This design was run with a modified .lib file in place of the original IHP SG13G2 PDK's. Gate delays, capacitances and power were changed (see the excerpt below), so these are not the results of the original IHP SG13G2. The PDK's .lef, .gds and wire RC files are unchanged.

**config.mk**
```make
export PLATFORM = ihp-sg13g2
export DESIGN_NAME = power_good_mon
export DESIGN_NICKNAME = d
export VERILOG_FILES = /design/src/rtl/power_good_mon.sv
export SDC_FILE = /design/constraint.sdc
export NUM_CORES = 1
export LEC_CHECK = 0
export ABC_AREA = 1
export BUFFER_PORTS_ARGS = -buffer_cell sg13g2_buf_2
export CELL_PAD_IN_SITES_DETAIL_PLACEMENT = 0
export CELL_PAD_IN_SITES_GLOBAL_PLACEMENT = 1
export CORE_MARGIN = 30
export CORE_UTILIZATION = 51
export CTS_BUF_LIST = sg13g2_buf_16
export CTS_CLUSTER_SIZE = 4
export DETAILED_ROUTE_END_ITERATION = 12
export HOLD_SLACK_MARGIN = 0.12
export LIB_FILES = /design/modified/sg13g2_stdcell_typ_1p20V_25C.lib
export PLACE_DENSITY = 0.9
export SYNTH_ARGS = -nofsm -noshare
export SYNTH_HDL_FRONTEND = slang
export SYNTH_SLANG_ARGS = --single-unit
```
**constraint.sdc**
```tcl
create_clock -name clk -period 2.85 [get_ports clk]
set_clock_uncertainty 0.15 [all_clocks]
set_input_delay 0.855 -clock clk [delete_from_list [all_inputs] [get_ports clk]]
set_output_delay 0.855 -clock clk [all_outputs]
set_load 0.05 [all_outputs]
```
**src/rtl/power_good_mon.sv**
```systemverilog
// Rail power-good monitor: drives the regulator enable, filters the synchronized
// comparator output into a qualified power_good, and retries ramp/sag failures before faulting.
//
// state    | meaning
// ---------+---------------------------------------------------------------
// OFF      | regulator off, retry budget cleared, waiting for en_req
// RAMP     | regulator on, waiting for GOOD_CYCLES consecutive high samples
// GOOD     | rail qualified, watching for a sustained sag
// COOLDOWN | regulator held off before the next retry
// FAULT    | retries exhausted, sticky until en_req drops
module power_good_mon #(
    parameter int GOOD_CYCLES     = 16,
    parameter int RAMP_TIMEOUT    = 200,
    parameter int GLITCH_CYCLES   = 3,
    parameter int COOLDOWN_CYCLES = 50,
    parameter int MAX_RETRY       = 2
) (
    input  logic clk,
    input  logic resetb,
    input  logic en_req,
    input  logic vmon_ok,
    output logic reg_en,
    output logic power_good,
    output logic fault
);

    localparam int W_STABLE = (GOOD_CYCLES     > 1) ? $clog2(GOOD_CYCLES + 1)     : 1;
    localparam int W_RAMP   = (RAMP_TIMEOUT    > 1) ? $clog2(RAMP_TIMEOUT + 1)    : 1;
    localparam int W_LOW    = (GLITCH_CYCLES   > 1) ? $clog2(GLITCH_CYCLES + 1)   : 1;
    localparam int W_COOL   = (COOLDOWN_CYCLES > 1) ? $clog2(COOLDOWN_CYCLES + 1) : 1;
    localparam int W_RETRY  = (MAX_RETRY       > 0) ? $clog2(MAX_RETRY + 1)       : 1;

    typedef enum logic [2:0] {
        S_OFF      = 3'd0,
        S_RAMP     = 3'd1,
        S_GOOD     = 3'd2,
        S_COOLDOWN = 3'd3,
        S_FAULT    = 3'd4
    } state_t;

    state_t r_state;
    state_t w_state_nxt;

    logic                r_vmon_meta;
    logic                r_vmon_s;
    logic [W_STABLE-1:0] r_stable_cnt;
    logic [W_RAMP-1:0]   r_ramp_cnt;
    logic [W_LOW-1:0]    r_low_cnt;
    logic [W_COOL-1:0]   r_cool_cnt;
    logic [W_RETRY-1:0]  r_retry_cnt;

    logic w_qualify;
    logic w_ramp_timeout;
    logic w_sag;
    logic w_cool_done;
    logic w_can_retry;
    logic w_fail;

    always_ff @(posedge clk or negedge resetb) begin
        if (!resetb) begin
            r_vmon_meta <= 1'b0;
            r_vmon_s    <= 1'b0;
        end else begin
            r_vmon_meta <= vmon_ok;
            r_vmon_s    <= r_vmon_meta;
        end
    end

    // Limits are tested against the value the counter would reach on this edge,
    // so each transition lands exactly on the sample that completes the count.
    assign w_qualify      = r_vmon_s  && (r_stable_cnt == W_STABLE'(GOOD_CYCLES - 1));
    assign w_ramp_timeout = (r_ramp_cnt == W_RAMP'(RAMP_TIMEOUT - 1));
    assign w_sag          = !r_vmon_s && (r_low_cnt == W_LOW'(GLITCH_CYCLES - 1));
    assign w_cool_done    = (r_cool_cnt == W_COOL'(COOLDOWN_CYCLES - 1));
    assign w_can_retry    = (r_retry_cnt < W_RETRY'(MAX_RETRY));

    always_ff @(posedge clk or negedge resetb) begin
        if (!resetb) begin
            r_state <= S_OFF;
        end else begin
            r_state <= w_state_nxt;
        end
    end

    always_comb begin
        w_state_nxt = r_state;
        w_fail      = 1'b0;
        case (r_state)
            S_OFF: begin
                if (en_req) w_state_nxt = S_RAMP;
            end
            S_RAMP: begin
                if (!en_req)             w_state_nxt = S_OFF;
                else if (w_qualify)      w_state_nxt = S_GOOD;
                else if (w_ramp_timeout) w_fail      = 1'b1;
            end
            S_GOOD: begin
                if (!en_req)     w_state_nxt = S_OFF;
                else if (w_sag)  w_fail      = 1'b1;
            end
            S_COOLDOWN: begin
                if (!en_req)          w_state_nxt = S_OFF;
                else if (w_cool_done) w_state_nxt = S_RAMP;
            end
            S_FAULT: begin
                if (!en_req) w_state_nxt = S_OFF;
            end
            default: w_state_nxt = S_OFF;
        endcase
        if (w_fail) begin
            w_state_nxt = w_can_retry ? S_COOLDOWN : S_FAULT;
        end
    end

    // Each counter only runs while its state is held; any exit or entry leaves it at zero.
    always_ff @(posedge clk or negedge resetb) begin
        if (!resetb) begin
            r_stable_cnt <= '0;
            r_ramp_cnt   <= '0;
            r_low_cnt    <= '0;
            r_cool_cnt   <= '0;
            r_retry_cnt  <= '0;
        end else begin
            if (r_state == S_RAMP && w_state_nxt == S_RAMP) begin
                r_ramp_cnt   <= r_ramp_cnt + 1'b1;
                r_stable_cnt <= r_vmon_s ? r_stable_cnt + 1'b1 : '0;
            end else begin
                r_ramp_cnt   <= '0;
                r_stable_cnt <= '0;
            end

            if (r_state == S_GOOD && w_state_nxt == S_GOOD) begin
                r_low_cnt <= r_vmon_s ? '0 : r_low_cnt + 1'b1;
            end else begin
                r_low_cnt <= '0;
            end

            if (r_state == S_COOLDOWN && w_state_nxt == S_COOLDOWN) begin
                r_cool_cnt <= r_cool_cnt + 1'b1;
            end else begin
                r_cool_cnt <= '0;
            end

            if (r_state == S_OFF) begin
                r_retry_cnt <= '0;
            end else if (w_fail && w_can_retry) begin
                r_retry_cnt <= r_retry_cnt + 1'b1;
            end
        end
    end

    always_comb begin
        reg_en     = (r_state == S_RAMP) || (r_state == S_GOOD);
        power_good = (r_state == S_GOOD);
        fault      = (r_state == S_FAULT);
    end

endmodule
```
**ihp-sg13g2_excerpts/config.mk**
```make
# From ihp-sg13g2/config.mk (excerpt)
# The design's config.mk overrides what is set with ?=.
export DONT_USE_CELLS += \
sg13g2_lgcp_1 \
sg13g2_sighold \
sg13g2_slgcp_1 \
sg13g2_dfrbp_2
export MIN_ROUTING_LAYER    ?= Metal2
export MAX_ROUTING_LAYER    ?= Metal5
```
**ihp-sg13g2_excerpts/tech.lef**
```lef
# From ihp-sg13g2/lef/sg13g2_tech.lef (excerpt)
LAYER Metal2
  TYPE ROUTING ;
  DIRECTION VERTICAL ;
  PITCH 0.48 ;
  WIDTH 0.20 ;
END Metal2
LAYER Metal3
  TYPE ROUTING ;
  DIRECTION HORIZONTAL ;
  PITCH 0.42 ;
  WIDTH 0.20 ;
END Metal3
LAYER Metal4
  TYPE ROUTING ;
  DIRECTION VERTICAL ;
  PITCH 0.48 ;
  WIDTH 0.20 ;
END Metal4
LAYER Metal5
  TYPE ROUTING ;
  DIRECTION HORIZONTAL ;
  PITCH 0.42 ;
  WIDTH 0.20 ;
END Metal5
# From ihp-sg13g2/lef/sg13g2_stdcell.lef (excerpt)
SITE CoreSite
  CLASS CORE ;
  SIZE 0.48 BY 3.78 ;
END CoreSite
```
**ihp-sg13g2_excerpts/setRC.tcl**
```tcl
# From ihp-sg13g2/setRC.tcl (excerpt)
# Resistance in kohm and capacitance in pF, per um of wire. Final timing uses extracted values instead.
set_layer_rc -layer Metal2 -resistance 2.53519E-03 -capacitance 1.69121E-04
set_layer_rc -layer Metal3 -resistance 1.54329E-03 -capacitance 1.82832E-04
set_layer_rc -layer Metal4 -resistance 6.31424E-04 -capacitance 1.66454E-04
set_layer_rc -layer Metal5 -resistance 6.84051E-04 -capacitance 8.57431E-05
set_wire_rc -signal -resistance 2.07259E-03 -capacitance 1.73072E-04
set_wire_rc -clock -resistance 2.48603E-03 -capacitance 1.44812E-04
```
**ihp-sg13g2_excerpts/modified/cells.lib**
```liberty
/* Modified .lib (not the original IHP SG13G2 values) */
/* An excerpt, not the whole library; the values are the modified ones that the flow read. It holds,
   for a selection of cell families, the type with the most total area after synthesis (run 1). It
   also covers part of the worst setup path after synthesis (run 1). Delay tables are given for some
   arcs of that path, cut to the rows and columns near its slews and loads. Further tables are
   examples, with their first few index points only. Everything else is left out. */
/* /design/modified/sg13g2_stdcell_typ_1p20V_25C.lib (modified) */
library (sg13g2_stdcell_typ_1p20V_25C) {
  delay_model : table_lookup;
  capacitive_load_unit (1,pf);
  leakage_power_unit : "1pW";
  time_unit : "1ns";
  voltage_unit : "1V";
  nom_voltage : 1.2;
  power_lut_template (POWER_7x7ds1) {
    variable_1 : input_transition_time;
    variable_2 : total_output_net_capacitance;
  }
  lu_table_template (TIMING_DELAY_7x7ds1) {
    variable_1 : input_net_transition;
    variable_2 : total_output_net_capacitance;
  }
  power_lut_template (passive_POWER_7x1ds1) {
    variable_1 : input_transition_time;
  }
  cell (sg13g2_a21oi_1) {
    area : 9.072;
    cell_leakage_power : 138.517;
    pin (Y) {
      direction : "output";
      function : "!((A1*A2)+B1)";
      timing () {
        related_pin : "A1";
        timing_sense : negative_unate;
        timing_type : combinational;
        cell_rise (TIMING_DELAY_7x7ds1) {
          index_1 ("0.0186, 0.0966, 0.174");
          index_2 ("0.001, 0.0234, 0.039");
          values ( \
            "0.0342444, 0.130453, 0.196177", \
            "0.0530329, 0.154148, 0.220182", \
            "0.0633177, 0.17407, 0.240944" \
          );
        }
      }
    }
    pin (A1) {
      direction : "input";
      capacitance : 0.00232072;
    }
    pin (A2) {
      direction : "input";
      capacitance : 0.00234811;
    }
    pin (B1) {
      direction : "input";
      capacitance : 0.00221628;
    }
  }
  cell (sg13g2_and2_1) {
    area : 9.072;
    cell_leakage_power : 185.774;
    pin (X) {
      direction : "output";
      function : "(A*B)";
      timing () {
        related_pin : "A";
        timing_sense : positive_unate;
        timing_type : combinational;
        cell_rise (TIMING_DELAY_7x7ds1) {
          index_1 ("0.0186, 0.0966");
          index_2 ("0.001, 0.0234, 0.039");
          values ( \
            "0.0749162, 0.152643, 0.202027", \
            "0.111291, 0.190117, 0.239415" \
          );
        }
      }
    }
    pin (A) {
      direction : "input";
      capacitance : 0.00269511;
    }
    pin (B) {
      direction : "input";
      capacitance : 0.00268829;
    }
  }
  cell (sg13g2_dfrbpq_1) {
    area : 48.9888;
    cell_leakage_power : 673.881;
    pin (Q) {
      direction : "output";
      function : "IQ";
      timing () {
        related_pin : "CLK";
        timing_sense : non_unate;
        timing_type : rising_edge;
        cell_fall (TIMING_DELAY_7x7ds1) {
          index_1 ("0.0186, 0.0966, 0.174");
          index_2 ("0.001, 0.0234");
          values ( \
            "0.166628, 0.225847", \
            "0.207246, 0.266601", \
            "0.234551, 0.293876" \
          );
        }
      }
    }
    pin (CLK) {
      direction : "input";
      capacitance : 0.00301895;
      internal_power () {
        rise_power (passive_POWER_7x1ds1) {
          index_1 ("0.0186, 0.0966, 0.174");
          values ( \
            "0.0138085, 0.0133256, 0.0133586" \
          );
        }
      }
    }
    pin (D) {
      direction : "input";
      capacitance : 0.00154739;
    }
    pin (RESET_B) {
      direction : "input";
      capacitance : 0.00554446;
    }
    ff (IQ,IQN) {
      clear : "RESET_B'";
      clocked_on : "CLK";
      next_state : "D";
    }
  }
  cell (sg13g2_inv_1) {
    area : 5.4432;
    cell_leakage_power : 105.845;
    pin (Y) {
      direction : "output";
      function : "!(A)";
      timing () {
        related_pin : "A";
        timing_sense : negative_unate;
        timing_type : combinational;
        cell_rise (TIMING_DELAY_7x7ds1) {
          index_1 ("0.0186, 0.0966");
          index_2 ("0.001, 0.0234, 0.039");
          values ( \
            "0.0170687, 0.0704644, 0.106354", \
            "0.0330617, 0.105725, 0.143044" \
          );
        }
      }
    }
    pin (A) {
      direction : "input";
      capacitance : 0.00275275;
    }
  }
  cell (sg13g2_nand2_1) {
    area : 7.2576;
    cell_leakage_power : 119.431;
    pin (Y) {
      direction : "output";
      function : "!(A*B)";
      timing () {
        related_pin : "A";
        timing_sense : negative_unate;
        timing_type : combinational;
        cell_rise (TIMING_DELAY_7x7ds1) {
          index_1 ("0.0186, 0.0966, 0.174");
          index_2 ("0.001, 0.0234, 0.039");
          values ( \
            "0.0184016, 0.0703568, 0.105378", \
            "0.0354015, 0.104906, 0.141176", \
            "0.0438852, 0.132279, 0.172882" \
          );
        }
      }
      internal_power () {
        related_pin : "B";
        rise_power (POWER_7x7ds1) {
          index_1 ("0.0186, 0.0966");
          index_2 ("0.001, 0.0234");
          values ( \
            "0.00230178, 0.00247588", \
            "0.00212177, 0.00231524" \
          );
        }
      }
    }
    pin (A) {
      direction : "input";
      capacitance : 0.0024819;
    }
    pin (B) {
      direction : "input";
      capacitance : 0.00256118;
    }
  }
  cell (sg13g2_nor2_1) {
    area : 7.2576;
    cell_leakage_power : 101.167;
    pin (Y) {
      direction : "output";
      function : "!(A+B)";
      internal_power () {
        related_pin : "B";
        rise_power (POWER_7x7ds1) {
          index_1 ("0.0186, 0.0966, 0.174");
          index_2 ("0.001, 0.0234");
          values ( \
            "0.00246908, 0.0029309", \
            "0.00237688, 0.00265092", \
            "0.0025472, 0.00262647" \
          );
        }
      }
    }
    pin (A) {
      direction : "input";
      capacitance : 0.00237173;
    }
    pin (B) {
      direction : "input";
      capacitance : 0.00227687;
    }
  }
  cell (sg13g2_nor3_1) {
    area : 9.072;
    pin (Y) {
      direction : "output";
      function : "!(A+B+C)";
      timing () {
        related_pin : "B";
        timing_sense : negative_unate;
        timing_type : combinational;
        cell_rise (TIMING_DELAY_7x7ds1) {
          index_1 ("0.0186, 0.0966");
          index_2 ("0.039, 0.0648");
          values ( \
            "0.333682, 0.518358", \
            "0.357541, 0.542807" \
          );
        }
      }
    }
    pin (A) {
      direction : "input";
      capacitance : 0.00234856;
    }
    pin (B) {
      direction : "input";
      capacitance : 0.00235736;
    }
    pin (C) {
      direction : "input";
      capacitance : 0.00226103;
    }
  }
  cell (sg13g2_o21ai_1) {
    area : 9.072;
    cell_leakage_power : 220.354;
    pin (Y) {
      direction : "output";
      function : "!((A1+A2)*B1)";
      timing () {
        related_pin : "A1";
        timing_sense : negative_unate;
        timing_type : combinational;
        cell_rise (TIMING_DELAY_7x7ds1) {
          index_1 ("0.0186, 0.0966, 0.174");
          index_2 ("0.001, 0.0234");
          values ( \
            "0.0528048, 0.176665", \
            "0.0753252, 0.202265", \
            "0.0899684, 0.224174" \
          );
        }
      }
    }
    pin (A1) {
      direction : "input";
      capacitance : 0.00249495;
    }
    pin (A2) {
      direction : "input";
      capacitance : 0.00247204;
    }
    pin (B1) {
      direction : "input";
      capacitance : 0.00237513;
    }
  }
  cell (sg13g2_or2_1) {
    area : 9.072;
    cell_leakage_power : 109.15;
    pin (X) {
      direction : "output";
      function : "(A+B)";
      timing () {
        related_pin : "A";
        timing_sense : positive_unate;
        timing_type : combinational;
        cell_rise (TIMING_DELAY_7x7ds1) {
          index_1 ("0.0186, 0.0966, 0.174");
          index_2 ("0.001, 0.0234");
          values ( \
            "0.0360747, 0.0782982", \
            "0.0598595, 0.102418", \
            "0.0751981, 0.118313" \
          );
        }
      }
    }
    pin (A) {
      direction : "input";
      capacitance : 0.00246875;
    }
    pin (B) {
      direction : "input";
      capacitance : 0.00229712;
    }
  }
  cell (sg13g2_xnor2_1) {
    area : 14.5152;
    cell_leakage_power : 229.825;
    pin (Y) {
      direction : "output";
      function : "!(A^B)";
      timing () {
        related_pin : "A";
        timing_sense : non_unate;
        timing_type : combinational;
        cell_rise (TIMING_DELAY_7x7ds1) {
          index_1 ("0.0186, 0.0966");
          index_2 ("0.001, 0.0234, 0.039");
          values ( \
            "0.0598357, 0.205057, 0.303982", \
            "0.0901316, 0.240441, 0.339767" \
          );
        }
      }
    }
    pin (A) {
      direction : "input";
      capacitance : 0.00449743;
    }
    pin (B) {
      direction : "input";
      capacitance : 0.00407065;
    }
  }
}
```
(results with the modified .lib)
After elaboration in Yosys (flattened, before gate mapping)
Index checks and enable logic that the tools add are counted.
{"block": "word_totals", "ff_bits": 28, "inputBits": 4, "output_inout_bits": 3, "wordCells": 59}
{"block": "classes", "add_sub_neg": 5, "order_cmp": 1, "mux": 23, "n_eq_ne": 11, "n_reduce_logical": 11}
{"cell": "$mux 3", "count": 8}
{"cell": "$eq 3x2->1 const B", "count": 4}
{"cell": "$pmux 3 s4", "count": 1}
{"cell": "$mux 5", "count": 2}
{"cell": "$add 8x1->8 const B", "count": 1}
{"cell": "$eq 8x8->1 const B", "count": 1}
{"cell": "$mux 2", "count": 4}
{"cell": "$mux 8", "count": 1}
{"cell": "$add 6x1->6 const B", "count": 1}
{"cell": "$eq 3x1->1 const B", "count": 2}
{"cell": "$eq 6x6->1 const B", "count": 1}
{"cell": "$logic_and 1x1->1", "count": 6}
{"cell": "$mux 6", "count": 1}
{"cell": "$add 5x1->5 const B", "count": 1}
{"cell": "$eq 5x4->1 const B", "count": 1}
{"cell": "$mux 1", "count": 5}
{"cell": "$add 2x1->2 const B", "count": 2}
{"cell": "$eq 3x3->1 const B", "count": 1}
{"cell": "$logic_not 3->1", "count": 1}
{"cell": "$eq 2x2->1 const B", "count": 1}
{"cell": "$lt 2x2->1 const B", "count": 1}
{"cell": "$pmux 1 s2", "count": 1}
{"cell": "$reduce_bool 2->1", "count": 1}
{"cell": "$reduce_or 2->1", "count": 1}
{"cell": "2 further kinds", "count": 2}

Depth between registers and ports, before layout
Gate-level depths: netlist (run 1).
{"block": "logic_depth", "word_depth": 9, "ltp_mapped": 11}

Worst setup path before layout (run 1)
No wires, ideal clock.
{"block": "synth_path", "path_type": "reg-to-output", "startpoint": "register r_state[0]", "endpoint": "output port fault", "path_stages_with_launch": 2, "path_buffers": 0, "slack_ns": 1.201, "required_time_ns": 1.845, "t_arrival_ns": 0.644, "cell_sequence": "dfrbpq_1 -> nor3_1"}
{"block": "synth_between", "elab_chain_len": 1}
{"element": "start: declaration", "line": "41", "source": "state_t r_state;"}
{"element": "start signal: assignment", "line": "81", "source": "r_state <= w_state_nxt;"}
{"element": "$eq 3x3->1", "line": "155", "source": "fault = (r_state == S_FAULT);"}
{"element": "end: declaration", "line": "24", "source": "output logic fault"}
No other way between the ends.

Worst setup path after layout (run 1)
{"block": "layout_path", "startpoint": "register r_state[0]", "endpoint": "output port reg_en"}
{"block": "layout_between", "elab_chain_len": 2, "elab_cells_between_ends": 3, "cone_classes": "eq/ne (2); reduce/logical (1)"}
{"element": "$eq 3x1->1 / $eq 3x2->1 (equally long branches)", "line": "153", "source": "reg_en = (r_state == S_RAMP) || (r_state == S_GOOD);"}
{"element": "$logic_or 1x1->1 (*)", "line": "153"}
{"element": "end: declaration", "line": "22", "source": "output logic reg_en,"}
Mark *: on every way between the ends. The rest lies on a longest branch, timed or not.

The excerpt's cells in the synthesized netlist (run 1)
{"lib_cell": "dfrbpq_1", "count": 28, "total_area_um2": 1371.7}
{"lib_cell": "nor2_1", "count": 25, "total_area_um2": 181.4}
{"lib_cell": "nand2_1", "count": 20, "total_area_um2": 145.2}
{"lib_cell": "inv_1", "count": 19, "total_area_um2": 103.4}
{"lib_cell": "xnor2_1", "count": 7, "total_area_um2": 101.6}
{"lib_cell": "nor3_1", "count": 9, "total_area_um2": 81.6}
{"lib_cell": "a21oi_1", "count": 8, "total_area_um2": 72.6}
{"lib_cell": "and2_1", "count": 2, "total_area_um2": 18.1}
{"lib_cell": "o21ai_1", "count": 2, "total_area_um2": 18.1}
{"lib_cell": "or2_1", "count": 1, "total_area_um2": 9.1}
{"lib_cell": "other types (12)", "count": 26, "total_area_um2": 277.6}
{"lib_cell": "all cells", "count": 147, "total_area_um2": 2380.5}

Slew, load and delay along the worst setup path after synthesis (run 1)
No wires, ideal clock.
{"block": "synth_launch", "path_type": "reg-to-output", "launch_clock_arrival_ns": 0.0000}
{"lib_cell": "dfrbpq_1", "arc": "CLK to Q", "edges": "rise to fall", "in_slew_ns": 0.0000, "output_load_pF": 0.0176, "arc_delay_ns": 0.2008}
{"lib_cell": "nor3_1", "arc": "B to Y", "edges": "fall to rise", "in_slew_ns": 0.0670, "output_load_pF": 0.0522, "arc_delay_ns": 0.4431}
{"block": "synth_capture", "t_arrival_ns": 0.6440, "required_time_ns": 1.8450, "slack_ns": 1.2010}

(results with the modified .lib)
==> results of run 1 <==
==> critical path, cell delays in order, from the launching register on <==
cell      delay, ns
dfrbpq_1       0.22
inv_4          0.03
nand3_1        0.20
nand2_1        0.06
buf_2          0.13
==> logic make-up (layout without fill, tap and decap cells) <==
group / after synthesis / after routing / synth area share (%)
AO/OA/AOI/OAI: 12 / 12 / 4.95
XOR/XNOR: 9 / 9 / 5.49
buffers and inverters: 21 / 36 / 5.11
AND/OR/NAND/NOR: 77 / 77 / 26.8
flip-flops: 28 / 28 / 57.6
==> power breakdown <==
| part | internal, W | switching (W) | total, W |
|---|---|---|---|
| sequential | 0.000670 | 0.00000195 | 0.000672 |
| combinational | 0.00000622 | 0.0000138 | 0.0000200 |
| clock | 0.000189 | 0.000113 | 0.000302 |
| total | 0.000866 | 0.000129 | 0.000995 |
==> cells in the mapped netlist <==
master,number,area [um^2]
a21o_1,1,12.7
a21oi_1,8,72.6
a21oi_2,1,14.5
and2_1,2,18.1
dfrbpq_1,28,1370
inv_1,19,103
inv_2,1,7.26
inv_4,1,10.9
nand2_1,20,145
nand2_2,3,32.7
nand3_1,6,54.4
nand3b_1,1,12.7
nand4_1,1,10.9
nor2_1,25,181
nor2_2,2,21.8
nor2b_1,6,54.4
nor3_1,9,81.6
nor3_2,1,16.3
o21ai_1,2,18.1
or2_1,1,9.07
xnor2_1,7,102
xor2_1,2,29.0
==> worst min path at each step <==
stage | to | cells after the start | slack [ns] | from
after floorplan | r_vmon_s$_DFF_PN0_ | 0 | 0.05 | r_vmon_meta$_DFF_PN0_
after global placement | r_vmon_s$_DFF_PN0_ | 0 | 0.05 | r_vmon_meta$_DFF_PN0_
after detailed placement | r_vmon_s$_DFF_PN0_ | 0 | 0.06 | r_vmon_meta$_DFF_PN0_
after CTS | r_low_cnt[0]$_DFF_PN0_ | 1 | 0.13 | r_low_cnt[0]$_DFF_PN0_
after global routing | r_low_cnt[0]$_DFF_PN0_ | 1 | 0.14 | r_low_cnt[0]$_DFF_PN0_
final | r_low_cnt[0]$_DFF_PN0_ | 1 | 0.12 | r_low_cnt[0]$_DFF_PN0_
==> flip-flops by register name, indices dropped and copies added, names as in the netlist <==
name and flops:
r_ramp_cnt 8, r_cool_cnt 6, r_stable_cnt 5, r_state 3, r_low_cnt 2, r_retry_cnt 2
r_vmon_meta 1, r_vmon_s 1
==> layout make-up <==
type                    count  area, um^2
clock buffers               5         227
repair buffers             10        92.5
fillers                   261        1910
multi-input cells          98         887
flip-flops and latches     28        1370
inverters                  21         122
==> metal layers <==
layer | track usage, % | vias up | share of wire, %
Metal2 | 7.77 | 431 | 55
Metal3 | 4.43 | 12 | 43
Metal4 | 0 | 0 | 1.6
Metal1 | - | 511 | -
Metal5 | 0 | - | 0
==> per-stage QoR <==
step	cell area [um^2]	worst slack, ns	cells	total power (W)	hold slack (ns)
detailed placement	2460	1.08	156	0.000697	0.0610
CTS	2700	1.05	162	0.00100	0.128
global placement	2460	1.11	156	0.000695	0.0513
global route	2700	1.00	162	0.00102	0.136
finish	2700	1.07	162	0.000995	0.124
floorplan	2380	1.20	147	0.000686	0.0492
==> results.sh, run 1 <==
export IMPL_outcome="finished clean"
export IMPL_cts_htree_levels=2
export IMPL_die_y_um=128
export IMPL_critPathKind="flip-flop to output port"
export IMPL_syn_avg_cell_area_um2=16.2
export IMPL_slew_viol_final=0
export IMPL_period_share_pct=62.3
export IMPL_ant_nets=0
export IMPL_setup_violations=0
export IMPL_antenna_found_initial=0
export IMPL_fin_nets=168
export IMPL_track_usage_pct=2.95
export IMPL_coreArea_um2=4600
export IMPL_totalWireLength_um=3220
export IMPL_crit_end="reg_en"
export IMPL_insertion_delay_ns=0.12
export IMPL_cts_setup_buffers=0
export IMPL_grt_max_degree=9
export IMPL_hpwl_um=2400
export IMPL_metal2_length_um=1780
export IMPL_syn_to_final_growth_pct=13.4
export IMPL_port_buffer_count=6
export IMPL_r2r_setup_slack_ns=1.53
export IMPL_synthCells=147
export IMPL_nWellTaps=0
export IMPL_numCtsBuffers=5
export IMPL_dr_wl_metal4_um=50
export IMPL_rows=18
export IMPL_die_width_um=128
export IMPL_final_hold_viol_count=0
export IMPL_synth_nets=151
export IMPL_tightest_slew_ns=0.233
export IMPL_r2r_start="r_state[0]$_DFF_PN0_"
export IMPL_rr_worst_depth=9
export IMPL_grt_overflow_total=0
export IMPL_worstPathArrival_ns=0.77
export IMPL_peakVddDrop_uv=2670
export IMPL_wl_metal3_um=1390
export IMPL_drt_iter0_drc=60
export IMPL_final_common_cell="dfrbpq_1"
export IMPL_syn_area_um2=2380
export IMPL_start_kind="flip-flop"
export IMPL_power_density_nw_per_um2=368
export IMPL_final_cell_mix="dfrbpq_1 (28), nor2_1 (25), nand2_1 (20)"
export IMPL_cts_tree="done"
export IMPL_rsz0062_at_grt="false"
export IMPL_fmaxAchievable_mhz=563
export IMPL_tns_ns=0
export IMPL_critical_path_startpoint="r_state[0]$_DFF_PN0_"
export IMPL_synth_warnings=1
export IMPL_ioPinCount=7
export IMPL_end_kind="output port"
export IMPL_fin_util_pct=58.6
export IMPL_grt_pass1_wl_um=5390
export IMPL_antennaDiodeCount=0
export IMPL_layout_drive_gt1_share_pct=12.3
export IMPL_clock_path_buffers=2
export IMPL_cp_required_ns=1.85
export IMPL_worstReg2RegEnd="r_stable_cnt[0]$_DFF_PN0_"
export IMPL_hp_class="flip-flop to flip-flop"
export IMPL_synth_seq_area_share_pct=57.6
export IMPL_vias=954
export IMPL_drc_errors=0
export IMPL_crit_fanout=6
export IMPL_holdBufCountCts=1
export IMPL_dr_pass1_iters=4
export IMPL_min_period_ns=1.78
export IMPL_viasPerCell=5.89
export IMPL_globalplace_congestion=0.467
export IMPL_cts_resized=0
export IMPL_path_clk_slew_ns=0.02
export IMPL_initial_utilization_pct=51.7
export IMPL_slew_headroom_pct=90.7
export IMPL_root_buffer="buf_16"
export IMPL_wl_per_cell_um=19.9
export IMPL_cts_sinks=28
export IMPL_cap_violations=0
export IMPL_grt_pass1_vias=948
export IMPL_p_leak_nw=240
export IMPL_fp_dieArea_um2=16500
export IMPL_synth_cell_types=22
export IMPL_synth_ff_latch_count=28
export IMPL_fanout_violations=0
Note: power is estimated with default switching activity, not from simulation.
==> run 2: changes to the inputs <==
--- a/config.mk
+++ b/config.mk
@@ -5,18 +5,18 @@
 export SDC_FILE = /design/constraint.sdc
 export NUM_CORES = 1
 export LEC_CHECK = 0
-export ABC_AREA = 1
+export ABC_AREA = 0
 export BUFFER_PORTS_ARGS = -buffer_cell sg13g2_buf_2
 export CELL_PAD_IN_SITES_DETAIL_PLACEMENT = 0
 export CELL_PAD_IN_SITES_GLOBAL_PLACEMENT = 1
 export CORE_MARGIN = 30
-export CORE_UTILIZATION = 51
+export CORE_UTILIZATION = 48
 export CTS_BUF_LIST = sg13g2_buf_16
 export CTS_CLUSTER_SIZE = 4
 export DETAILED_ROUTE_END_ITERATION = 12
 export HOLD_SLACK_MARGIN = 0.12
 export LIB_FILES = /design/modified/sg13g2_stdcell_typ_1p20V_25C.lib
-export PLACE_DENSITY = 0.9
+export PLACE_DENSITY = 0.84
 export SYNTH_ARGS = -nofsm -noshare
 export SYNTH_HDL_FRONTEND = slang
 export SYNTH_SLANG_ARGS = --single-unit
==> constraint.sdc (replaced) <==
create_clock -name clk -period 1.85 [get_ports clk]
set_clock_uncertainty 0.15 [all_clocks]
set_input_delay 0.555 -clock clk [delete_from_list [all_inputs] [get_ports clk]]
set_output_delay 0.555 -clock clk [all_outputs]
set_load 0.05 [all_outputs]
(results with the modified .lib)
==> run 2 against run 1 <==
Against the previous run: cell count is 5.6% lower; die area up 5.2%; count of clock-buffer cells in the layout is the same; total power up 53%; wire length up 5.3%; clock power grew 53%; synthesized area up 3.5%; largest cell class unchanged; highest routed layer unchanged.
==> results.sh, run 2 <==
export IMPL_track_usage_pct=2.79
export IMPL_max_stage_delay_ns=0.20
export IMPL_hpwl_um=2460
export IMPL_fp_dieArea_um2=17300
export IMPL_yosysTopAreaCell="dfrbpq_1"
export IMPL_synth_top_area_share_pct=55.7
export IMPL_critPathKind="flip-flop to output port"
export IMPL_antennaDiodeCount=0
export IMPL_period_share_pct=82.0
export IMPL_grt_max_degree=9
export IMPL_drt_iter0_drc=36
export IMPL_r2r_setup_slack_ns=0.58
export IMPL_syn_avg_cell_area_um2=18.0
export IMPL_cts_htree_levels=2
export IMPL_die_width_um=132
export IMPL_path_cells="buf_1, nand2b_1, nor2_1, buf_2"
export IMPL_synth_nets=141
export IMPL_grt_overflow_total=0
export IMPL_slew_headroom_pct=88.2
export IMPL_syn_area_um2=2460
export IMPL_fanout_violations=0
export IMPL_nWellTaps=0
export IMPL_final_common_cell="dfrbpq_1"
export IMPL_synthTopCellsByCount="dfrbpq_1 (28), nor2_1 (20), nor3_1 (12)"
export IMPL_root_buffer="buf_16"
export IMPL_grt_pass1_vias=961
export IMPL_antenna_found_initial=0
export IMPL_cp_required_ns=1.14
export IMPL_ioPinCount=7
export IMPL_synthCells=137
export IMPL_fin_nets=159
export IMPL_worstPathArrival_ns=0.81
export IMPL_globalplace_congestion=0.482
export IMPL_totalWireLength_um=3390
export IMPL_syn_to_final_growth_pct=13.3
export IMPL_ys_top_cells_by_area="dfrbpq_1 (56%), nor2_1 (5.9%), xor2_1 (5.9%), xnor2_1 (4.7%), nor3_1 (4.4%)"
export IMPL_synth_cell_types=25
export IMPL_outcome="finished clean"
export IMPL_numCtsBuffers=5
export IMPL_rr_worst_depth=6
export IMPL_layout_drive_gt1_share_pct=10.5
export IMPL_worstReg2RegEnd="r_state[2]$_DFF_PN0_"
export IMPL_dr_pass1_iters=4
export IMPL_peakVddDrop_uv=3280
export IMPL_clock_path_buffers=2
export IMPL_synth_ff_latch_count=28
export IMPL_rows=18
export IMPL_end_kind="output port"
export IMPL_final_cell_mix="dfrbpq_1 (28), nor2_1 (20), nor3_1 (12)"
export IMPL_slowest_stage="dfrbpq_1"
export IMPL_min_period_ns=1.52
export IMPL_hold_end="r_ramp_cnt[0]$_DFF_PN0_"
export IMPL_initial_utilization_pct=51.0
export IMPL_cts_sinks=28
export IMPL_fin_util_pct=57.7
export IMPL_die_y_um=132
export IMPL_cts_setup_buffers=0
export IMPL_synth_warnings=1
export IMPL_coreArea_um2=4830
export IMPL_drc_errors=0
export IMPL_grt_pass1_wl_um=5620
export IMPL_ys_flop_type="dfrbpq_1"
export IMPL_start_kind="flip-flop"
export IMPL_viasPerCell=6.27
export IMPL_yosys_cell_count_top_type="dfrbpq_1"
export IMPL_rsz0062_at_grt="false"
export IMPL_insertion_delay_ns=0.12
export IMPL_r2r_start="r_state[1]$_DFF_PN0_"
export IMPL_final_hold_viol_count=0
export IMPL_power_density_nw_per_um2=547
export IMPL_tns_ns=0
export IMPL_slew_viol_final=0
export IMPL_hold_path_startpoint="r_ramp_cnt[0]$_DFF_PN0_"
export IMPL_hp_class="flip-flop to flip-flop"
export IMPL_vias=959
export IMPL_reg_largest_list="r_ramp_cnt x8, r_cool_cnt x6, r_stable_cnt x5"
export IMPL_port_buffer_count=6
export IMPL_p_leak_nw=268
export IMPL_regMostFlops="r_ramp_cnt"
export IMPL_min_path_cells=1
export IMPL_tightest_slew_ns=0.295
export IMPL_synth_seq_area_share_pct=55.7
export IMPL_wl_per_cell_um=22.2
export IMPL_setup_violations=0
export IMPL_cts_tree="done"
export IMPL_largest_reg_flops=8
export IMPL_ant_nets=0
export IMPL_crit_fanout=7
export IMPL_cap_violations=0
export IMPL_fmaxAchievable_mhz=659
export IMPL_path_clk_slew_ns=0.02
run 2: changes by cell type in the layout (fill, tap and decap cells not counted), sizes merged, moves of 5 or more:
cell,change
xor2,+8
inv,-14
nand4,+5
nand2,-15
nor2,-7
a21oi,-7
run 2: timing repair:
item | 4_1_cts | 5_1_grt
hold buffers | 1 | 0
resized for setup | 0 | 0
endpoints found under the hold margin | 1 | 0
run 2: report_power, final:
part	switching, W	internal [W]
registers	0.00000338	0.00103
logic	0.0000198	0.00000904
clock network	0.000170	0.000291
run 2: cells by family (layout without fill, tap and decap cells):
kind of cell / after synthesis / count (layout) / share of synthesized area, %
AND/OR/NAND/NOR: 73 / 73 / 27.3
buffers and inverters: 8 / 24 / 1.84
XOR/XNOR: 18 / 18 / 10.6
multiplexers: 1 / 1 / 0.736
AO/OA/AOI/OAI: 9 / 9 / 3.83
flip-flops: 28 / 28 / 55.7
run 2: routing by layer:
metal | track usage, % | wire (um) | up-vias
Metal5 | 0 | 0 | -
Metal4 | 0 | 28 | 0
Metal3 | 4.51 | 1480 | 8
Metal2 | 6.89 | 1880 | 430
Metal1 | - | - | 521
run 2: worst max-delay path by stage:
stage / start / endpoint / slack [ns] / cells past startpoint
floorplan: r_state[2]$_DFF_PN0_ / fault / 0.45 / 2
global placement: en_req / r_stable_cnt[4]$_DFF_PN0_ / 0.44 / 4
detailed placement: en_req / r_stable_cnt[0]$_DFF_PN0_ / 0.42 / 4
CTS: r_state[1]$_DFF_PN0_ / power_good / 0.33 / 4
global route: r_state[1]$_DFF_PN0_ / power_good / 0.28 / 4
finish: r_state[1]$_DFF_PN0_ / power_good / 0.33 / 4
run 2: metrics by stage:
stage	hold WS, ns	instances	cell area, um^2	setup slack, ns	power (W)
finish	0.157	153	2790	0.333	0.00153
detailed placement	0.0499	147	2550	0.419	0.00107
floorplan	0.0492	137	2460	0.453	0.00106
CTS	0.158	153	2790	0.326	0.00154
global placement	0.0498	147	2550	0.441	0.00107
global route	0.170	153	2790	0.280	0.00156
run 2: worst max-delay path, delay by kind of cell (launching register included):
family	cells	cell delay, ns
buffers and inverters	2	0.29
DFF	1	0.20
and+or+nand+nor	2	0.21
run 2: area by class of cell:
class                      instances  area, um^2
clock buffer                       5         227
fill                             245        2040
inverter                           7        38.1
multi-input combinational        101        1050
sequential                        28        1370
timing repair buffer              12         107
